This run uses the ASAP7 PDK with modified .lib files. The gates' delay, capacitance and power values were changed, so the results differ from those of the original ASAP7. The other PDK files (.lef, .gds, wire RC) are unchanged.

### src/rtl/seq_mag_comparator.sv
// seq_mag_comparator: MSB-first digit-serial magnitude compare with a start/busy/done handshake.
// Optional CMP_STATS_EN adds saturating result counters cnt_eq/cnt_gt/cnt_lt.
module seq_mag_comparator #(
  parameter int WIDTH = 8,
  parameter int DIGIT = 2,
  parameter int EARLY_EXIT = 1,
  parameter int CW = $clog2(WIDTH/DIGIT+1)
)(
  input  logic             clk,
  input  logic             rst,
  input  logic             start,
  input  logic             signed_mode,
  input  logic [WIDTH-1:0] a,
  input  logic [WIDTH-1:0] b,
  output logic             busy,
  output logic             done,
  output logic             equal,
  output logic             greater,
  output logic             lower,
  output logic [CW-1:0]    cycles
`ifdef CMP_STATS_EN
  ,
  output logic [15:0]      cnt_eq,
  output logic [15:0]      cnt_gt,
  output logic [15:0]      cnt_lt
`endif
);
  localparam int N = WIDTH/DIGIT;
  localparam logic [WIDTH-1:0] MSB = WIDTH'(1) << (WIDTH-1);
  typedef enum logic [1:0] {IDLE, BUSY, DONE} state_t;
  state_t state, state_next;
  logic [WIDTH-1:0] sa, sb;
  logic [CW-1:0] cnt;
  logic [DIGIT-1:0] da, db;
  logic st_gt, st_lt, diff, last, fin, take, f_gt, f_lt;
  assign da = sa[WIDTH-1 -: DIGIT];
  assign db = sb[WIDTH-1 -: DIGIT];
  assign diff = da != db;
  assign last = cnt == CW'(N-1);
  assign fin = last || (EARLY_EXIT != 0 && diff);
  assign take = start && state != BUSY;
  // the first differing digit decides; later digits only matter if all earlier ones matched
  assign f_gt = (st_gt || st_lt) ? st_gt : da > db;
  assign f_lt = (st_gt || st_lt) ? st_lt : da < db;
  always_ff @(posedge clk)
    state <= rst ? IDLE : state_next;
  always_comb
    state_next = state == BUSY ? (fin ? DONE : BUSY) : (start ? BUSY : IDLE);
  always_comb begin
    busy = state == BUSY;
    done = state == DONE;
  end
  always_ff @(posedge clk) begin
    if (rst) begin
      sa <= '0;
      sb <= '0;
      cnt <= '0;
      st_gt <= 1'b0;
      st_lt <= 1'b0;
      equal <= 1'b0;
      greater <= 1'b0;
      lower <= 1'b0;
      cycles <= '0;
    end else if (take) begin
      // flipping the sign bit maps two's-complement order onto unsigned order
      sa <= a ^ (signed_mode ? MSB : '0);
      sb <= b ^ (signed_mode ? MSB : '0);
      cnt <= '0;
      st_gt <= 1'b0;
      st_lt <= 1'b0;
    end else if (state == BUSY) begin
      cnt <= cnt + CW'(1);
      sa <= sa << DIGIT;
      sb <= sb << DIGIT;
      if (diff && !st_gt && !st_lt) begin
        st_gt <= da > db;
        st_lt <= da < db;
      end
      if (fin) begin
        equal <= !(f_gt || f_lt);
        greater <= f_gt;
        lower <= f_lt;
        cycles <= cnt + CW'(1);
      end
    end
  end
`ifdef CMP_STATS_EN
  always_ff @(posedge clk) begin
    if (rst) begin
      cnt_eq <= '0;
      cnt_gt <= '0;
      cnt_lt <= '0;
    end else if (state == DONE) begin
      if (equal && cnt_eq != 16'hFFFF) cnt_eq <= cnt_eq + 16'd1;
      if (greater && cnt_gt != 16'hFFFF) cnt_gt <= cnt_gt + 16'd1;
      if (lower && cnt_lt != 16'hFFFF) cnt_lt <= cnt_lt + 16'd1;
    end
  end
`endif
endmodule

### config.mk
export PLATFORM = asap7
export DESIGN_NAME = seq_mag_comparator
export DESIGN_NICKNAME = d
export VERILOG_FILES = /design/src/rtl/seq_mag_comparator.sv
export SDC_FILE = /design/constraint.sdc
export NUM_CORES = 1
export LEC_CHECK = 0
export BC_NLDM_LIB_FILES = /design/modified/asap7sc7p5t_AO_RVT_FF_nldm_211120.lib /design/modified/asap7sc7p5t_INVBUF_RVT_FF_nldm_220122.lib /design/modified/asap7sc7p5t_OA_RVT_FF_nldm_211120.lib /design/modified/asap7sc7p5t_SIMPLE_RVT_FF_nldm_211120.lib /design/modified/asap7sc7p5t_SEQ_RVT_FF_nldm_220123.lib
export BUFFER_PORTS_ARGS = -buffer_cell BUFx2_ASAP7_75t_R
export CAP_MARGIN = 20
export CORE_UTILIZATION = 50
export CORNER = BC
export CTS_CLUSTER_SIZE = 10
export DETAILED_ROUTE_END_ITERATION = 12
export PLACE_DENSITY = 0.75
export SYNTH_ARGS = -nofsm -noshare
export SYNTH_HDL_FRONTEND = slang
export SYNTH_SLANG_ARGS = --single-unit
### constraint.sdc
# times in ps, capacitances in fF
create_clock -name clk -period 355 [get_ports clk]
set_input_delay 17.75 -clock clk [delete_from_list [all_inputs] [get_ports clk]]
set_output_delay 17.75 -clock clk [all_outputs]
set_load 1 [all_outputs]
### asap7_excerpts/config.mk
# Some lines of asap7/config.mk
# A value set with ?= is a default, which the design's own settings replace.
export DONT_USE_CELLS          = *x1p*_ASAP7* *xp*_ASAP7*
export DONT_USE_CELLS          += SDF* ICG*
export PLACE_DENSITY ?= 0.60
export MIN_ROUTING_LAYER       ?= M2
export MIN_CLK_ROUTING_LAYER   ?= M4
export MAX_ROUTING_LAYER       ?= M7
### asap7_excerpts/tech.lef
# Some lines of asap7/lef/asap7_tech_1x_201209.lef
LAYER M2
  TYPE ROUTING ;
  DIRECTION HORIZONTAL ;
  WIDTH 0.018 ;
  PITCH 0.045 0.036 ;
END M2
LAYER M3
  TYPE ROUTING ;
  DIRECTION VERTICAL ;
  PITCH 0.036 ;
  WIDTH 0.018 ;
END M3
LAYER M4
  TYPE ROUTING ;
  DIRECTION HORIZONTAL ;
  PITCH 0.048 ;
  WIDTH 0.024 ;
END M4
LAYER M5
  TYPE ROUTING ;
  DIRECTION VERTICAL ;
  PITCH 0.048 ;
  WIDTH 0.024 ;
END M5
LAYER M6
  TYPE ROUTING ;
  DIRECTION HORIZONTAL ;
  PITCH 0.064 ;
  WIDTH 0.032 ;
END M6
LAYER M7
  TYPE ROUTING ;
  DIRECTION VERTICAL ;
  PITCH 0.064 ;
  WIDTH 0.032 ;
  TYPE ROUTING ;
  DIRECTION VERTICAL ;
END M7
# Some lines of asap7/lef/asap7sc7p5t_28_R_1x_220121a.lef
SITE asap7sc7p5t
  CLASS CORE ;
  SIZE 0.054 BY 0.270 ;
END asap7sc7p5t
### asap7_excerpts/setRC.tcl
# Some lines of asap7/setRC.tcl
# kohm/um and fF/um, for estimates until the routed wires are extracted.
set_layer_rc -layer M2 -resistance 4.62311E-02 -capacitance 1.84542E-01
set_layer_rc -layer M3 -resistance 3.63251E-02 -capacitance 1.53955E-01
set_layer_rc -layer M4 -resistance 2.03083E-02 -capacitance 1.89434E-01
set_layer_rc -layer M5 -resistance 1.93005E-02 -capacitance 1.71593E-01
set_layer_rc -layer M6 -resistance 1.18619E-02 -capacitance 1.76146E-01
set_layer_rc -layer M7 -resistance 1.25311E-02 -capacitance 1.47030E-01
set_wire_rc -signal -resistance 3.23151E-02 -capacitance 1.73323E-01
set_wire_rc -clock -resistance 5.13971E-02 -capacitance 1.44549E-01
### asap7_excerpts/modified/cells.lib
/* modified .lib (not the original values) */
/* Excerpt of the modified library that the flow read. It holds, for a selection of cell families,
   the type with the most instances after synthesis of run 1. It also covers part of the worst setup
   path after layout of run 1. Delay tables are given for some arcs of that path, cut to the rows
   and columns near its slews and loads. The other tables are samples, cut to their first index
   points. All files have the units and conditions of the first. Other cells, attributes and tables
   are omitted. */
/* /design/modified/asap7sc7p5t_AO_RVT_FF_nldm_211120.lib (modified) */
library (asap7sc7p5t_AO_RVT_FF_nldm_211120) {
  delay_model : table_lookup;
  capacitive_load_unit (1,ff);
  leakage_power_unit : "1pW";
  time_unit : "1ps";
  voltage_unit : "1V";
  input_threshold_pct_fall : 50;
  input_threshold_pct_rise : 50;
  nom_voltage : 0.77;
  output_threshold_pct_fall : 50;
  output_threshold_pct_rise : 50;
  slew_lower_threshold_pct_fall : 10;
  slew_lower_threshold_pct_rise : 10;
  slew_upper_threshold_pct_fall : 90;
  slew_upper_threshold_pct_rise : 90;
  lu_table_template (delay_template_7x7_x1) {
    variable_1 : input_net_transition;
    variable_2 : total_output_net_capacitance;
  }
  power_lut_template (power_template_7x7_x1) {
    variable_1 : input_transition_time;
    variable_2 : total_output_net_capacitance;
  }
  cell (AOI211x1_ASAP7_75t_R) {
    area : 0.17496;
    leakage_power () {
      value : 34.5852;
    }
    pin (Y) {
      direction : output;
      function : "(!A1 * !B * !C) + (!A2 * !B * !C)";
      timing () {
        related_pin : "A1";
        timing_sense : negative_unate;
        timing_type : combinational;
        cell_rise (delay_template_7x7_x1) {
          index_1 ("5, 10");
          index_2 ("0.72, 1.44");
          values ( \
            "7.70132, 9.90568", \
            "8.54192, 10.7564" \
          );
        }
      }
      internal_power () {
        related_pin : "C";
        when : "(!A1 * !A2 * !B)";
        rise_power (power_template_7x7_x1) {
          index_1 ("5, 10");
          index_2 ("0.72, 1.44");
          values ( \
            "0.390409, 0.397216", \
            "0.3817, 0.386323" \
          );
        }
      }
    }
    pin (A1) {
      direction : input;
      capacitance : 0.714301;
    }
    pin (A2) {
      direction : input;
      capacitance : 0.77766;
    }
    pin (B) {
      direction : input;
      capacitance : 0.760557;
    }
    pin (C) {
      direction : input;
      capacitance : 0.82655;
    }
  }
}
/* /design/modified/asap7sc7p5t_INVBUF_RVT_FF_nldm_220122.lib (modified) */
library (asap7sc7p5t_INVBUF_RVT_FF_nldm_211120) {
  lu_table_template (delay_template_7x7_x1) {
    variable_1 : input_net_transition;
    variable_2 : total_output_net_capacitance;
  }
  cell (BUFx2_ASAP7_75t_R) {
    area : 0.0729;
    leakage_power () {
      value : 70.4527;
    }
    pin (Y) {
      direction : output;
      function : "A";
      timing () {
        related_pin : "A";
        timing_sense : positive_unate;
        timing_type : combinational;
        cell_fall (delay_template_7x7_x1) {
          index_1 ("40, 80, 160");
          index_2 ("1.44, 2.88");
          values ( \
            "14.2061, 15.6632", \
            "18.3111, 19.8821", \
            "23.9972, 25.7353" \
          );
        }
      }
    }
    pin (A) {
      direction : input;
      capacitance : 0.536649;
    }
  }
  cell (INVx1_ASAP7_75t_R) {
    area : 0.04374;
    leakage_power () {
      value : 15.3296;
    }
    pin (Y) {
      direction : output;
      function : "!A";
      timing () {
        related_pin : "A";
        timing_sense : negative_unate;
        timing_type : combinational;
        cell_fall (delay_template_7x7_x1) {
          index_1 ("5, 10, 20, 40, 80, 160, 320");
          index_2 ("0.72, 1.44, 2.88, 5.76, 11.52, 23.04");
          values ( \
            "3.23856, 4.40137, 6.71325, 11.3154, 20.4965, 38.8262", \
            "4.0782, 5.47633, 7.84509, 12.4025, 21.5664, 39.8933", \
            "5.13457, 7.01054, 9.90764, 14.6619, 23.7604, 42.1147", \
            "6.4522, 8.98152, 12.8991, 18.8024, 28.2258, 46.5555", \
            "8.00821, 11.4022, 16.5745, 24.5826, 36.5941, 55.2805", \
            "9.69022, 14.2174, 21.1574, 31.6322, 47.9125, 72.2092", \
            "11.0167, 17.0807, 26.392, 40.6984, 62.4816, 94.6128" \
          );
        }
      }
    }
    pin (A) {
      direction : input;
      capacitance : 0.581159;
    }
  }
}
/* /design/modified/asap7sc7p5t_OA_RVT_FF_nldm_211120.lib (modified) */
library (asap7sc7p5t_OA_RVT_FF_nldm_211120) {
  lu_table_template (delay_template_7x7_x1) {
    variable_1 : input_net_transition;
    variable_2 : total_output_net_capacitance;
  }
  power_lut_template (power_template_7x7_x1) {
    variable_1 : input_transition_time;
    variable_2 : total_output_net_capacitance;
  }
  cell (OA211x2_ASAP7_75t_R) {
    area : 0.11664;
    leakage_power () {
      value : 94.4882;
    }
    pin (Y) {
      direction : output;
      function : "(A1 * B * C) + (A2 * B * C)";
      timing () {
        related_pin : "A1";
        timing_sense : positive_unate;
        timing_type : combinational;
        cell_rise (delay_template_7x7_x1) {
          index_1 ("5, 10, 20");
          index_2 ("1.44, 2.88");
          values ( \
            "20.5205, 23.5781", \
            "22.0254, 24.9815", \
            "24.9228, 27.9507" \
          );
        }
      }
      internal_power () {
        related_pin : "C";
        when : "(!A1 * A2 * B)";
        rise_power (power_template_7x7_x1) {
          index_1 ("5, 10");
          index_2 ("1.44, 2.88, 5.76");
          values ( \
            "0.44988, 0.461641, 0.479742", \
            "0.445708, 0.457071, 0.475329" \
          );
        }
      }
    }
    pin (A1) {
      direction : input;
      capacitance : 0.568224;
    }
    pin (A2) {
      direction : input;
      capacitance : 0.59894;
    }
    pin (B) {
      direction : input;
      capacitance : 0.458868;
    }
    pin (C) {
      direction : input;
      capacitance : 0.469624;
    }
  }
}
/* /design/modified/asap7sc7p5t_SIMPLE_RVT_FF_nldm_211120.lib (modified) */
library (asap7sc7p5t_SIMPLE_RVT_FF_nldm_250407) {
  lu_table_template (delay_template_7x7) {
    variable_1 : input_net_transition;
    variable_2 : total_output_net_capacitance;
  }
  cell (AND2x2_ASAP7_75t_R) {
    area : 0.08748;
    cell_leakage_power : 49.3503;
    leakage_power () {
      value : 49.3503;
    }
    pin (Y) {
      direction : output;
      function : "(A * B)";
      timing () {
        related_pin : "A";
        timing_sense : positive_unate;
        timing_type : combinational;
        cell_rise (delay_template_7x7) {
          index_1 ("5, 10");
          index_2 ("1.44, 2.88, 5.76");
          values ( \
            "8.94248, 10.4737, 13.1151", \
            "9.53936, 11.0691, 13.707" \
          );
        }
      }
    }
    pin (A) {
      direction : input;
      capacitance : 0.576838;
    }
    pin (B) {
      direction : input;
      capacitance : 0.588551;
    }
  }
  cell (NAND2x1_ASAP7_75t_R) {
    area : 0.08748;
    cell_leakage_power : 35.0509;
    leakage_power () {
      value : 35.0509;
    }
    pin (Y) {
      direction : output;
      function : "(!A) + (!B)";
      timing () {
        related_pin : "A";
        timing_sense : negative_unate;
        timing_type : combinational;
        cell_rise (delay_template_7x7) {
          index_1 ("5, 10, 20");
          index_2 ("11.52, 23.04");
          values ( \
            "30.6442, 56.0873", \
            "32.0924, 57.5459", \
            "35.0261, 60.5168" \
          );
        }
      }
    }
    pin (A) {
      direction : input;
      capacitance : 1.04661;
    }
    pin (B) {
      direction : input;
      capacitance : 1.04813;
    }
  }
  cell (NOR2x1_ASAP7_75t_R) {
    area : 0.08748;
    cell_leakage_power : 36.6983;
    leakage_power () {
      value : 36.6983;
    }
    pin (Y) {
      direction : output;
      function : "(!A * !B)";
      timing () {
        related_pin : "A";
        timing_sense : negative_unate;
        timing_type : combinational;
        cell_rise (delay_template_7x7) {
          index_1 ("5, 10");
          index_2 ("0.72, 1.44, 2.88");
          values ( \
            "4.05001, 5.1776, 7.38302", \
            "4.77748, 5.94106, 8.15752" \
          );
        }
      }
    }
    pin (A) {
      direction : input;
      capacitance : 1.04586;
    }
    pin (B) {
      direction : input;
      capacitance : 1.06002;
    }
  }
  cell (OR3x1_ASAP7_75t_R) {
    area : 0.08748;
    cell_leakage_power : 33.4911;
    leakage_power () {
      value : 33.4911;
    }
    pin (Y) {
      direction : output;
      function : "(A) + (B) + (C)";
      timing () {
        related_pin : "A";
        timing_sense : positive_unate;
        timing_type : combinational;
        cell_rise (delay_template_7x7) {
          index_1 ("5, 10");
          index_2 ("0.72, 1.44, 2.88");
          values ( \
            "9.18669, 11.1008, 14.6885", \
            "10.4808, 12.3974, 15.992" \
          );
        }
      }
    }
    pin (A) {
      direction : input;
      capacitance : 0.614473;
    }
    pin (B) {
      direction : input;
      capacitance : 0.576396;
    }
    pin (C) {
      direction : input;
      capacitance : 0.607492;
    }
  }
  cell (XNOR2x2_ASAP7_75t_R) {
    area : 0.16038;
    cell_leakage_power : 91.0754;
    leakage_power () {
      value : 91.0754;
    }
    pin (Y) {
      direction : output;
      function : "(A * B) + (!A * !B)";
      timing () {
        related_pin : "A";
        timing_sense : non_unate;
        timing_type : combinational;
        cell_rise (delay_template_7x7) {
          index_1 ("5, 10");
          index_2 ("1.44, 2.88");
          values ( \
            "18.8691, 20.9325", \
            "19.9205, 21.9888" \
          );
        }
      }
    }
    pin (A) {
      direction : input;
      capacitance : 1.24458;
    }
    pin (B) {
      direction : input;
      capacitance : 1.16649;
    }
  }
}
/* /design/modified/asap7sc7p5t_SEQ_RVT_FF_nldm_220123.lib (modified) */
library (asap7sc7p5t_SEQ_RVT_FF_nldm_220123) {
  lu_table_template (delay_template_7x7) {
    variable_1 : input_net_transition;
    variable_2 : total_output_net_capacitance;
  }
  power_lut_template (passive_power_template_7x1) {
    variable_1 : input_transition_time;
  }
  cell (DFFHQNx1_ASAP7_75t_R) {
    area : 0.2916;
    leakage_power () {
      value : 110.01;
    }
    pin (QN) {
      direction : output;
      function : "IQN";
      timing () {
        related_pin : "CLK";
        timing_sense : non_unate;
        timing_type : rising_edge;
        cell_rise (delay_template_7x7) {
          index_1 ("5, 10, 20, 40");
          index_2 ("1.44, 2.88, 5.76");
          values ( \
            "21.1391, 24.2438, 29.4402", \
            "22.013, 25.1212, 30.3293", \
            "23.4982, 26.6023, 31.7996", \
            "25.614, 28.717, 33.9137" \
          );
        }
      }
    }
    pin (CLK) {
      direction : input;
      capacitance : 0.50113;
      internal_power () {
        when : "(!D * !QN)";
        fall_power (passive_power_template_7x1) {
          index_1 ("5, 10, 20");
          values ( \
            "1.146, 1.13675, 1.12852" \
          );
        }
      }
    }
    pin (D) {
      direction : input;
      capacitance : 0.596496;
    }
    ff (IQN,IQNN) {
      clocked_on : "CLK";
      next_state : "!D";
    }
  }
}
# results with the modified .lib
# Yosys cells after proc, flatten, opt, wreduce, memory -nomap -nowiden
# Cells that the tools add are included.
# Widths: inputs -> output; s select.
# totals
reg_bits	29
in_bits	20
output_inout_bits	8
wordCells	44
# classes
addsub	1
n_lt_le_gt_ge	2
n_eq_ne	5
muxes	10
bitwise	3
reduce_logical	13
# op_table
operator	n
$mux 8	5
$xor 8x8->8	2
$mux 2	2
$add 3x1->3 const B	1
$eq 3x2->1 const B	1
$logic_and 1x1->1	3
$logic_not 1->1	3
$logic_or 1x1->1	3
$mux 1	3
$reduce_and 3->1	1
$eq 2x1->1 const B	1
$eq 2x2->1 const B	1
$gt 2x2->1	1
$lt 2x2->1	1
$ne 2x1->1 const B	1
$ne 2x2->1	1
$reduce_and 2->1	1
$reduce_bool 2->1	1
$reduce_or 2->1	1
$not 1->1	1

# Longest topological paths before layout
# Gate-level depths: netlist of run 1.
# logic_depth
ltp_word	4
mapped_depth	6
mapped_depth_nobuf	5

# Worst setup path before layout of run 1
# No wires, ideal clock.
# synth_timing
path_type	reg-to-reg
startpoint	reg sa[6]
endpoint	reg cycles[0]
setup_time_ps	6.0
arrival_time_ps	124.6
t_required_ps	349.0
slack_ps	224.4
path_stages_with_launch	6
n_path_buf	1
period_less_slack_ps	130.6
path_cell_list	DFFHQNx1 > XNOR2x1 > OA211x2 > BUFx6f > OR3x1 > OA211x2
# synth_between
elab_chain_cells	3
# synth_lines
element	line_no	source
from (decl)	32	logic [WIDTH-1:0] sa, sb;
from (signal assigned)	66	sa <= a ^ (signed_mode ? MSB : '0);
from (signal assigned)	73	sa <= sa << DIGIT;
$ne 2x2->1	38	assign diff = da != db;
$logic_or 1x1->1	40	assign fin = last || (EARLY_EXIT != 0 && diff);
$reduce_and 3->1 (no source line)	--	
to (signal assigned)	83	cycles <= cnt + CW'(1);
to (decl)	20	output logic [CW-1:0] cycles
# No other way between the ends.
# A chain may end at the register's enable or synchronous reset.

# Final worst setup path of run 1
# layout_timing
startpoint	reg state[0]
endpoint	out busy
# layout_between
elab_chain_cells	1
# layout_lines
element	line_no	source
from (decl)	31	state_t state, state_next;
from (signal assigned)	46	state <= rst ? IDLE : state_next;
$eq 2x1->1	50	busy = state == BUSY;
to (decl)	15	output logic busy,
# No other way between the ends.

# The excerpt's cells in the synthesized netlist of run 1
# synth_cell_usage
lib_cell	n	total_area_um2
DFFHQNx1	29	8.456
OA211x2	25	2.916
NAND2x1	19	1.662
INVx1	18	0.787
AOI211x1	12	2.100
AND2x2	8	0.700
BUFx2	6	0.437
XNOR2x2	4	0.642
OR3x1	4	0.350
NOR2x1	2	0.175
types not in the excerpt (11)	24	3.062
total	151	21.287

# Worst setup path after layout of run 1, arc by arc
# Extracted parasitics: loads include the wires, and delays are computed at the effective capacitance, not at the whole load.
# layout_launch
path_type	reg-to-output
launch_clock_arrival_ps	21.4
# layout_arcs
lib_cell	arc	edge_in_out	input_wire_delay_ps	in_slew_ps	load_fF	arc_delay_ps	out_arrival_ps
DFFHQNx1	CLK -> QN	rise -> rise	0.0	12.1	2.88	25.3	46.7
INVx1	A -> Y	rise -> fall	0.2	14.9	1.03	5.3	52.1
NAND2x1	A -> Y	fall -> rise	0.0	6.2	15.21	38.0	90.2
INVx1	A -> Y	rise -> fall	3.1	84.8	16.19	44.0	137.2
BUFx2	A -> Y	fall -> fall	2.2	67.5	1.13	16.7	156.1
# layout_capture
arrival_time_ps	156.2
t_required_ps	337.2
slack_ps	181.1

# results with the modified .lib
==> results of run 1 <==
[metal layers]
metal | vias up | GRT usage (%) | wire length, microns
M1 | 572 | - | -
M2 | 746 | 11.9 | 120
M3 | 67 | 13.8 | 173
M4 | 22 | 3.01 | 28
M5 | 0 | 3.72 | 23
M6 | 0 | 0 | 0
M7 | - | 0 | 0
[metrics by stage]
step	std cells	setup slack (ps)	power, mW
finish	223	181	0.419
global route	223	176	0.427
CTS	223	183	0.420
detailed placement	215	197	0.338
global placement	215	199	0.337
floorplan	151	224	0.330
[layout by cell type, fill, tap and decap left out, types with 3 or more instances in the layout]
cell       n
BUFx2     35
DFFHQNx1  29
OA211x2   25
NAND2x1   19
INVx1     18
AOI211x1  12
AND2x2     8
OA21x2     7
XNOR2x2    4
OR3x1      4
OR2x2      3
[cells in the mapped netlist, drive strengths merged]
cell type,number
DFFHQN,29
OA211,25
NAND2,19
INV,18
AOI211,12
BUF,9
AND2,8
OA21,7
XNOR2,6
OR3,4
OR2,3
AO21,2
NOR2,2
OA221,2
OAI21,2
AND5,1
OR4,1
XOR2,1
[worst max-delay path by stage]
stage	startpoint	endpoint	slack (ps)	depth (start not counted)
after floorplan	sa[6]$_SDFFE_PP0P_	cycles[0]$_SDFFE_PP0P_	224	5
after global placement	state[0]$_SDFF_PP0_	cnt[0]$_SDFFE_PP0P_	199	5
after detailed placement	state[0]$_SDFF_PP0_	cnt[0]$_SDFFE_PP0P_	197	5
after CTS	state[0]$_SDFF_PP0_	busy	183	4
after global routing	state[0]$_SDFF_PP0_	busy	176	4
final	state[0]$_SDFF_PP0_	busy	181	4
[power breakdown]
group / internal [mW] / switching, mW
sequential: 0.221 / 0.00861
combinational: 0.0684 / 0.0344
clock: 0.0467 / 0.0399
[registers in the layout, indices dropped and copies added, names as in the netlist]
name	count
equal	1
cnt	3
greater	1
lower	1
sa	8
st_gt	1
st_lt	1
cycles	3
state	2
sb	8
[kinds of logic after synthesis]
kind of cell           after synthesis
AO/OA/AOI/OAI                       50
buffers and inverters               27
AND/OR/NAND/NOR                     38
flip-flops                          29
XOR/XNOR                             7
[cell type report]
type | count | share of cell area, %
Multi-Input combinational cell | 95 | 45.9
Sequential cell | 29 | 34.8
Timing Repair Buffer | 27 | 8.11
Tap cell | 46 | 5.53
Inverter | 18 | 3.24
Clock buffer | 8 | 2.40
==> results.yml, run 1 <==
status:
  status: "completed"
layout:
  area.sequential_sq_um: 8.46
  fillerInstances: 218
  antenna_cells: 0
  multiInputGateArea_sq_um: 11.1
  post_route_cells_drive_above_1_share_pct: 48.6
  postLayoutCoreUtil_pct: 60.3
  fin_area_sq_um: 24.3
  synthToLayoutAreaGrowth_pct: 14.0
  final_nets: 196
logic_synthesis:
  synth.net_count: 171
  synth-xor-area-share_pct: 5.41
  yosys_warnings: 1
  yosys.area_share.adder_pct: 0
  main_combinational_cell_family_by_area_after_synthesis: "compound AO/OA/AOI/OAI gates"
  synthesis.instances: 151
  post_synth.cell_area_avg_sq_um: 0.141
  synth-compound-area-share_pct: 31.0
  synth-seq-area-share_pct: 39.7
  synth.largest_area_cell: "DFFHQNx1"
  post-synth-top-area-fraction_pct: 39.7
  netlist_area_sq_um: 21.3
  ys_ff_latch: 29
  synth.area.top_cells: "DFFHQNx1, OA211x2, AOI211x1"
  post_synth_and_or_nand_nor_area_fraction_pct: 15.9
  post_synth_num_cell_types: 21
clocking:
  cts_post_setup_buffers_inserted: 0
  clock_latency_ps: 21
  clock-sinks: 29
  cts-buffers-inserted: 5
  tritoncts_clock_tree: "built"
  ctsLongestPathBuffers: 2
  post_cts_resize_count: 0
  cts.hold.buffers_added: 0
  cts_root_buf: "BUFx2"
  clk_transition_reported_paths_ps: 12
  ctsHtreeMaxLevel: 2
worst_setup_path:
  critPathSlowestCell: "INVx1"
  critical_path_peak_fanout: 22
  critical_path.most_common_cell: "INVx1"
  reg2reg_to: "cnt[0]$_SDFFE_PP0P_"
  r2r_start: "state[0]$_SDFF_PP0_"
  delay_heaviest_family_cp: "buffers and inverters"
  depth_of_the_worst_register_to_register_path: 5
  path_class: "flip-flop to primary output"
  critPathArrivalTime_ps: 156
  crit_chain: "INVx1 > NAND2x1 > INVx1 > BUFx2"
  path_buf_inv: 3
  cp_data_required_time_ps: 337
  crit_path_max_incr_delay_ps: 44
  kind_of_launch_point_of_the_worst_setup_path: "flip-flop"
  timing.critical_path.to_type: "primary output"
  ff2ff_setup_slack_ps: 198
run:
  maxCapViolCount: 0
sta:
  hold_viol: 0
  timing.max_slew.rel_slack_pct: 73.5
  final.period_utilization_pct: 49.0
  number_of_failing_setup_endpoints_in_the_final_timing_report: 0
  final.hold.worst_slack_ps: 10.7
  rsz_0062_raised_after_global_routing: "no"
  timing.setup.tns_ps: 0
  tightest_slew_ps: 84.8
  finalMaxSlewViolations: 0
  layout_min_cycle_time_ps: 174
  timing.clock.skew_ps: 1.54
  achievable-frequency_ghz: 5.75
routing:
  routed_wirelength_microns: 346
  drt-pass1-iter-count: 2
  num_vias: 1407
  route.detailed.vias_per_inst: 6.31
  ant_nets: 0
  drtIter0Drc: 27
  drt_drc_violations_left: 0
  drt-wirelength-per-cell_microns: 1.55
global_routing:
  gr-usage-all-layers_pct: 6.62
  grt_max_degree: 27
  grt_first_pass_wirelength_microns: 581
  first_global_vias: 1436
  grt-ovfl-total: 0
floorplan:
  start_util_pct: 52.9
  fp.dieArea_sq_um: 72.7
  die_extent_in_y_microns: 8.52
  rows: 23
  top_level_port_count: 28
  core_sq_um: 40.2
  die_width_microns: 8.52
pwr:
  power.density_cell_area_nw_per_um2: 17300
  power.ir.vdd_worst_mv: 4.19
  leakage_nw: 9.72
placed_design:
  globalplace.congestion: 0.488
  half_perimeter_wire_length_of_the_detailed_placement_result_microns: 261
  place_area_sq_um: 23.7
  numPortBuffers: 27
min_path:
  hold_path.class: "input pin to flip-flop"
  min_delay_worst_endpoint: "sb[2]$_SDFFE_PP0P_"
  hold_crit_start: "rst"
  min_path_cells: 2
No activity file was read; power rests on OpenSTA's default activity.
==> run 2, diff against run 1 <==
--- a/config.mk
+++ b/config.mk
@@ -12,7 +12,7 @@
 export CORNER = BC
 export CTS_CLUSTER_SIZE = 10
 export DETAILED_ROUTE_END_ITERATION = 12
-export PLACE_DENSITY = 0.75
+export PLACE_DENSITY = 0.78
 export SYNTH_ARGS = -nofsm -noshare
 export SYNTH_HDL_FRONTEND = slang
 export SYNTH_SLANG_ARGS = --single-unit
==> constraint.sdc (replaced) <==
# times in ps, capacitances in fF
create_clock -name clk -period 160 [get_ports clk]
set_input_delay 8 -clock clk [delete_from_list [all_inputs] [get_ports clk]]
set_output_delay 8 -clock clk [all_outputs]
set_load 1 [all_outputs]
# results with the modified .lib
==> results.yml, run 2 (same netlist as run 1, synthesis figures left out) <==
worst_setup_path:
  critical_path_peak_fanout: 8
  delay_heaviest_family_cp: "compound AO/OA/AOI/OAI gates"
  cp_data_required_time_ps: 180
  crit_chain: "XNOR2x1 > OA211x2 > OR3x1 > OA221x2"
  critPathArrivalTime_ps: 154
  path_buf_inv: 0
  crit_path_max_incr_delay_ps: 40
  timing.critical_path.to_type: "flip-flop"
  critPathSlowestCell: "OA211x2"
  path_class: "flip-flop to flip-flop"
  kind_of_launch_point_of_the_worst_setup_path: "flip-flop"
status:
  status: "completed"
pwr:
  total_power_mw: 0.920
  pwr-share-clk_pct: 19.6
  power.density_cell_area_nw_per_um2: 37600
  share_seq_of_total_power_pct: 55.3
  leakage_nw: 9.84
  power.ir.vdd_worst_mv: 9.90
  power_report.internal_total_mw: 0.730
  share_comb_of_total_power_pct: 25.1
  power.net_switching_mw: 0.189
  switching_power_share_of_the_total_pct: 20.6
clocking:
  ctsHtreeMaxLevel: 2
  tritoncts_clock_tree: "built"
  cts-buffers-inserted: 5
  clock-sinks: 29
  ctsLongestPathBuffers: 2
  clk_transition_reported_paths_ps: 12
  post_cts_resize_count: 0
  clock_latency_ps: 21
  cts.hold.buffers_added: 0
  cts_post_setup_buffers_inserted: 0
  cts_root_buf: "BUFx2"
routing:
  drt_drc_violations_left: 0
  drt-wirelength-per-cell_microns: 1.50
  route.detailed.vias_per_inst: 6.10
  num_vias: 1373
  routed_wirelength_microns: 338
  wl_m4_microns: 29
  ant_nets: 0
  wl_m2_microns: 120
  route.m3.wl_microns: 168
  drtIter0Drc: 35
  drt-pass1-iter-count: 2
layout:
  synthToLayoutAreaGrowth_pct: 14.9
  layout_top_registers: "sa x8, sb x8"
  post_route_cells_drive_above_1_share_pct: 49.2
  area.sequential_sq_um: 8.46
  antenna_cells: 0
  final_common_cell: "BUFx2"
  final_cell_mix: "BUFx2, DFFHQNx1, OA211x2"
  multiInputGateArea_sq_um: 11.1
  final_nets: 198
  fillerInstances: 241
sta:
  final.period_utilization_pct: 84.3
  number_of_failing_setup_endpoints_in_the_final_timing_report: 0
  rsz_0062_raised_after_global_routing: "no"
  hold_viol: 0
  layout_min_cycle_time_ps: 135
  achievable-frequency_ghz: 7.42
  timing.clock.skew_ps: 1.36
  timing.max_slew.rel_slack_pct: 82.4
  tightest_slew_ps: 56.4
  finalMaxSlewViolations: 0
  timing.setup.tns_ps: 0
floorplan:
  rows: 23
  fp.dieArea_sq_um: 72.7
  core_sq_um: 40.2
  start_util_pct: 52.9
  die_width_microns: 8.52
  die_extent_in_y_microns: 8.52
  top_level_port_count: 28
placed_design:
  numPortBuffers: 27
  half_perimeter_wire_length_of_the_detailed_placement_result_microns: 258
  globalplace.congestion: 0.481
global_routing:
  grt-ovfl-total: 0
  gr-usage-all-layers_pct: 6.47
  grt_max_degree: 27
  grt_first_pass_wirelength_microns: 573
  first_global_vias: 1418
min_path:
  hold_path.class: "input pin to flip-flop"
run:
  maxCapViolCount: 0
==> run 2: cell count changes in the layout (fill, tap and decap cells not counted) <==
cell,before,now
BUFx2,35,33
INVx3,0,2
BUFx3,0,2
==> run 2: layout make-up <==
cell class | instances | share of cell area (%)
clock buffer | 6 | 1.79
clock inverter | 2 | 0.596
inverter | 18 | 3.22
multi-input combinational | 95 | 45.6
sequential | 29 | 34.6
tap | 46 | 5.49
timing repair buffer | 29 | 8.77
==> run 2: metrics by stage <==
step,util [%],instances,setup WS (ps),area (sq um),hold slack [ps]
6_report,60.8,225,25.2,24.5,0.873
5_1_grt,60.8,225,21.6,24.5,0.302
4_1_cts,60.8,225,26.0,24.5,0.644
3_5_place_dp,59.3,217,23.3,23.9,24.0
3_3_place_gp,59.3,217,25.4,23.9,23.4
2_1_floorplan,-,151,29.4,21.3,16.2
==> run 2: path summary, 6_finish.rpt <==
kind | end | slack (ps) | from | depth (start not counted)
max | lower$_SDFFE_PP0P_ | 25 | sa[6]$_SDFFE_PP0P_ | 4
min | sb[6]$_SDFFE_PP0P_ | 0.9 | rst | 2
max reg2reg | lower$_SDFFE_PP0P_ | 25 | sa[6]$_SDFFE_PP0P_ | 4
min reg2reg | sb[4]$_SDFFE_PP0P_ | 24 | sb[2]$_SDFFE_PP0P_ | 1
==> run 2: power groups by stage <==
| stage | logic (mW) | clock network, mW | registers (mW) |
|---|---|---|---|
| finish | 0.231 | 0.180 | 0.509 |
| global route | 0.239 | 0.192 | 0.510 |
| CTS | 0.232 | 0.183 | 0.509 |
| detailed placement | 0.231 | 0 | 0.522 |
| global placement | 0.229 | 0 | 0.521 |
| floorplan | 0.212 | 0 | 0.520 |
==> run 2: layer usage <==
metal	vias up	part of all wire, %	GRT usage [%]
M1	576	-	-
M2	718	36	11.6
M3	58	50	13.2
M4	21	8.6	3.66
M5	0	5.6	3.29
M6	0	0	0
M7	-	0	0
==> run 3, diff against run 2 <==
--- a/config.mk
+++ b/config.mk
@@ -5,6 +5,7 @@
 export SDC_FILE = /design/constraint.sdc
 export NUM_CORES = 1
 export LEC_CHECK = 0
+export ABC_AREA = 1
 export BC_NLDM_LIB_FILES = /design/modified/asap7sc7p5t_AO_RVT_FF_nldm_211120.lib /design/modified/asap7sc7p5t_INVBUF_RVT_FF_nldm_220122.lib /design/modified/asap7sc7p5t_OA_RVT_FF_nldm_211120.lib /design/modified/asap7sc7p5t_SIMPLE_RVT_FF_nldm_211120.lib /design/modified/asap7sc7p5t_SEQ_RVT_FF_nldm_220123.lib
 export BUFFER_PORTS_ARGS = -buffer_cell BUFx2_ASAP7_75t_R
 export CAP_MARGIN = 20
==> constraint.sdc (replaced) <==
# times in ps, capacitances in fF
create_clock -name clk -period 120 [get_ports clk]
set_input_delay 6 -clock clk [delete_from_list [all_inputs] [get_ports clk]]
set_output_delay 6 -clock clk [all_outputs]
set_load 1 [all_outputs]
# results with the modified .lib
==> results.yml, run 3 <==
status:
  status: "completed"
placed_design:
  dpl.cell_count: 256
  numPortBuffers: 27
  globalplace.congestion: 0.482
  half_perimeter_wire_length_of_the_detailed_placement_result_microns: 254
clocking:
  tritoncts_clock_tree: "built"
  cts_root_buf: "BUFx2"
  cts.hold.buffers_added: 19
  post_cts_resize_count: 0
  ctsHtreeMaxLevel: 2
  clock-sinks: 29
  ctsLongestPathBuffers: 2
  cts-buffers-inserted: 5
  clock_latency_ps: 21
  cts_post_setup_buffers_inserted: 0
  clk_transition_reported_paths_ps: 12
routing:
  drtIter0Drc: 13
  route.m3.wl_microns: 168
  drt-wirelength-per-cell_microns: 1.24
  ant_nets: 0
  routed_wirelength_microns: 349
  wl_m4_microns: 21
  drt-pass1-iter-count: 3
  drt_drc_violations_left: 0
  num_vias: 1549
  wl_m2_microns: 133
  route.detailed.vias_per_inst: 5.49
  top_signal_layer_used: "M5"
logic_synthesis:
  ys_ff_latch: 29
  synth_top_flop_cell: "DFFHQNx1"
  synthesis.instances: 184
  synthTopCellsByCount: "INVx1, NOR2x1, DFFHQNx1"
  netlist_area_sq_um: 23.6
  most_repeated_cell_in_the_gate_level_netlist_after_synthesis: "INVx1"
  synth.largest_area_cell: "DFFHQNx1"
  synth-seq-area-share_pct: 35.8
  ys_async_sr_fraction_pct: 0
  synth.area.top_cells: "DFFHQNx1, NOR2x1, AOI22x1"
  post-synth-top-area-fraction_pct: 35.8
  yosys_warnings: 1
  post_synth_num_cell_types: 25
  synth.net_count: 204
  post_synth.cell_area_avg_sq_um: 0.128
floorplan:
  die_extent_in_y_microns: 8.87
  start_util_pct: 51.4
  rows: 25
  die_width_microns: 8.87
  fp.dieArea_sq_um: 78.7
  core_sq_um: 45.9
  top_level_port_count: 28
global_routing:
  grt-ovfl-total: 0
  gr-usage-all-layers_pct: 6.09
  first_global_vias: 1562
  grt_first_pass_wirelength_microns: 608
  grt_max_degree: 19
worst_setup_path:
  r2r_start: "state[1]$_SDFF_PP0_"
  path_class: "flip-flop to flip-flop"
  cp-endpoint: "sa[7]$_SDFFE_PP0P_"
  depth_of_the_worst_register_to_register_path: 7
  critical_path_peak_fanout: 18
  cp_data_required_time_ps: 136
  critPathArrivalTime_ps: 110
  timing.critical_path.to_type: "flip-flop"
  worst_setup_path_startpoint: "state[1]$_SDFF_PP0_"
  reg2reg_to: "sa[7]$_SDFFE_PP0P_"
  ff2ff_setup_slack_ps: 26
  kind_of_launch_point_of_the_worst_setup_path: "flip-flop"
layout:
  antenna_cells: 0
  post_route_cells_drive_above_1_share_pct: 34.9
  post_layout_nonfiller_instances: 282
  final_nets: 252
  final_cell_mix: "BUFx2, INVx1, NOR2x1"
  synthToLayoutAreaGrowth_pct: 20.1
  final_common_cell: "BUFx2"
  layout_top_registers: "sa x8, sb x8"
pwr:
  leakage_nw: 11.6
  power_report.internal_total_mw: 0.922
  power.ir.vdd_worst_mv: 6.80
  pwr-share-clk_pct: 21.3
  power.density_cell_area_nw_per_um2: 41900
  share_seq_of_total_power_pct: 54.3
  share_comb_of_total_power_pct: 24.4
  total_power_mw: 1.19
  power.net_switching_mw: 0.268
  switching_power_share_of_the_total_pct: 22.5
sta:
  final.period_utilization_pct: 78.2
  timing.setup.tns_ps: 0
  timing.max_slew.rel_slack_pct: 87.8
  layout_min_cycle_time_ps: 93.8
  finalMaxSlewViolations: 0
  rsz_0062_raised_after_global_routing: "no"
  achievable-frequency_ghz: 10.7
  tightest_slew_ps: 39.0
  hold_viol: 0
  timing.clock.skew_ps: 1.59
  number_of_failing_setup_endpoints_in_the_final_timing_report: 0
run:
  maxCapViolCount: 0
min_path:
  hold_path.class: "input pin to flip-flop"
[run 3: cell types whose count changed in the layout (fill, tap and decap cells not counted), sizes merged, moves of 11 or more]
cell    before  now
AOI211      12    1
BUF         35   55
INV         20   40
OA211       25    0
AOI21        0   16
AOI22        0   16
NOR2         2   42
[run 3: stage by stage]
| step | util, % | hold slack, ps | setup slack, ps | instance area (sq um) |
|---|---|---|---|---|
| detailed placement | 57.5 | 15.1 | 24.8 | 26.4 |
| global placement | 57.5 | 15.0 | 25.6 | 26.4 |
| CTS | 61.7 | 1.08 | 27.0 | 28.4 |
| global route | 61.7 | 0.592 | 23.6 | 28.4 |
| finish | 61.7 | 1.05 | 26.2 | 28.4 |
| floorplan | - | 7.17 | 31.0 | 23.6 |
[run 3: cell families (layout without fill, tap and decap cells)]
group / Yosys count / count (layout) / synth area share (%)
compound gates: 36 / 36 / 20.3
xor+xnor: 5 / 5 / 3.40
buf+inv: 47 / 95 / 11.2
flops: 29 / 29 / 35.8
simple gates: 67 / 67 / 29.3
[run 3: metal layers]
layer,up-vias,global-route usage [%]
M5,0,3.60
M7,-,0
M2,795,12.5
M1,665,-
M3,60,11.7
M6,0,0
M4,29,2.11
[run 3: how the worst min path moves through the flow]
| stage | endpoint | from | slack (ps) | cells past startpoint |
|---|---|---|---|---|
| finish | sa[5]$_SDFFE_PP0P_ | a[5] | 1 | 4 |
| global route | sa[5]$_SDFFE_PP0P_ | a[5] | 0.6 | 4 |
| CTS | sb[5]$_SDFFE_PP0P_ | b[5] | 1 | 4 |
| detailed placement | sa[1]$_SDFFE_PP0P_ | a[1] | 15 | 3 |
| global placement | sa[1]$_SDFFE_PP0P_ | a[1] | 15 | 3 |
| floorplan | sa[0]$_SDFFE_PP0P_ | a[0] | 7 | 2 |
[run 3: area by class of cell]
| type | count | area [sq um] |
|---|---|---|
| tap | 50 | 1.46 |
| clock buffer | 7 | 0.554 |
| inverter | 40 | 1.85 |
| fill | 243 | 17.6 |
| multi-input combinational | 108 | 12.5 |
| timing repair buffer | 48 | 3.53 |
| sequential | 29 | 8.46 |
[run 3: worst max-delay path, stage by stage (launching register included)]
cell	delay, ps
DFFHQNx1	28
AND2x4	17
NOR2x2	7
BUFx3	13
INVx1	6
NOR2x1	4
INVx1	4
AOI21x1	5
[run 3: power by group through the flow]
| stage | clock network (mW) | logic, mW | registers [mW] |
|---|---|---|---|
| after floorplan | 0 | 0.245 | 0.662 |
| after global placement | 0 | 0.271 | 0.663 |
| after detailed placement | 0 | 0.272 | 0.663 |
| after CTS | 0.257 | 0.291 | 0.646 |
| after global routing | 0.268 | 0.303 | 0.646 |
| final | 0.254 | 0.290 | 0.646 |
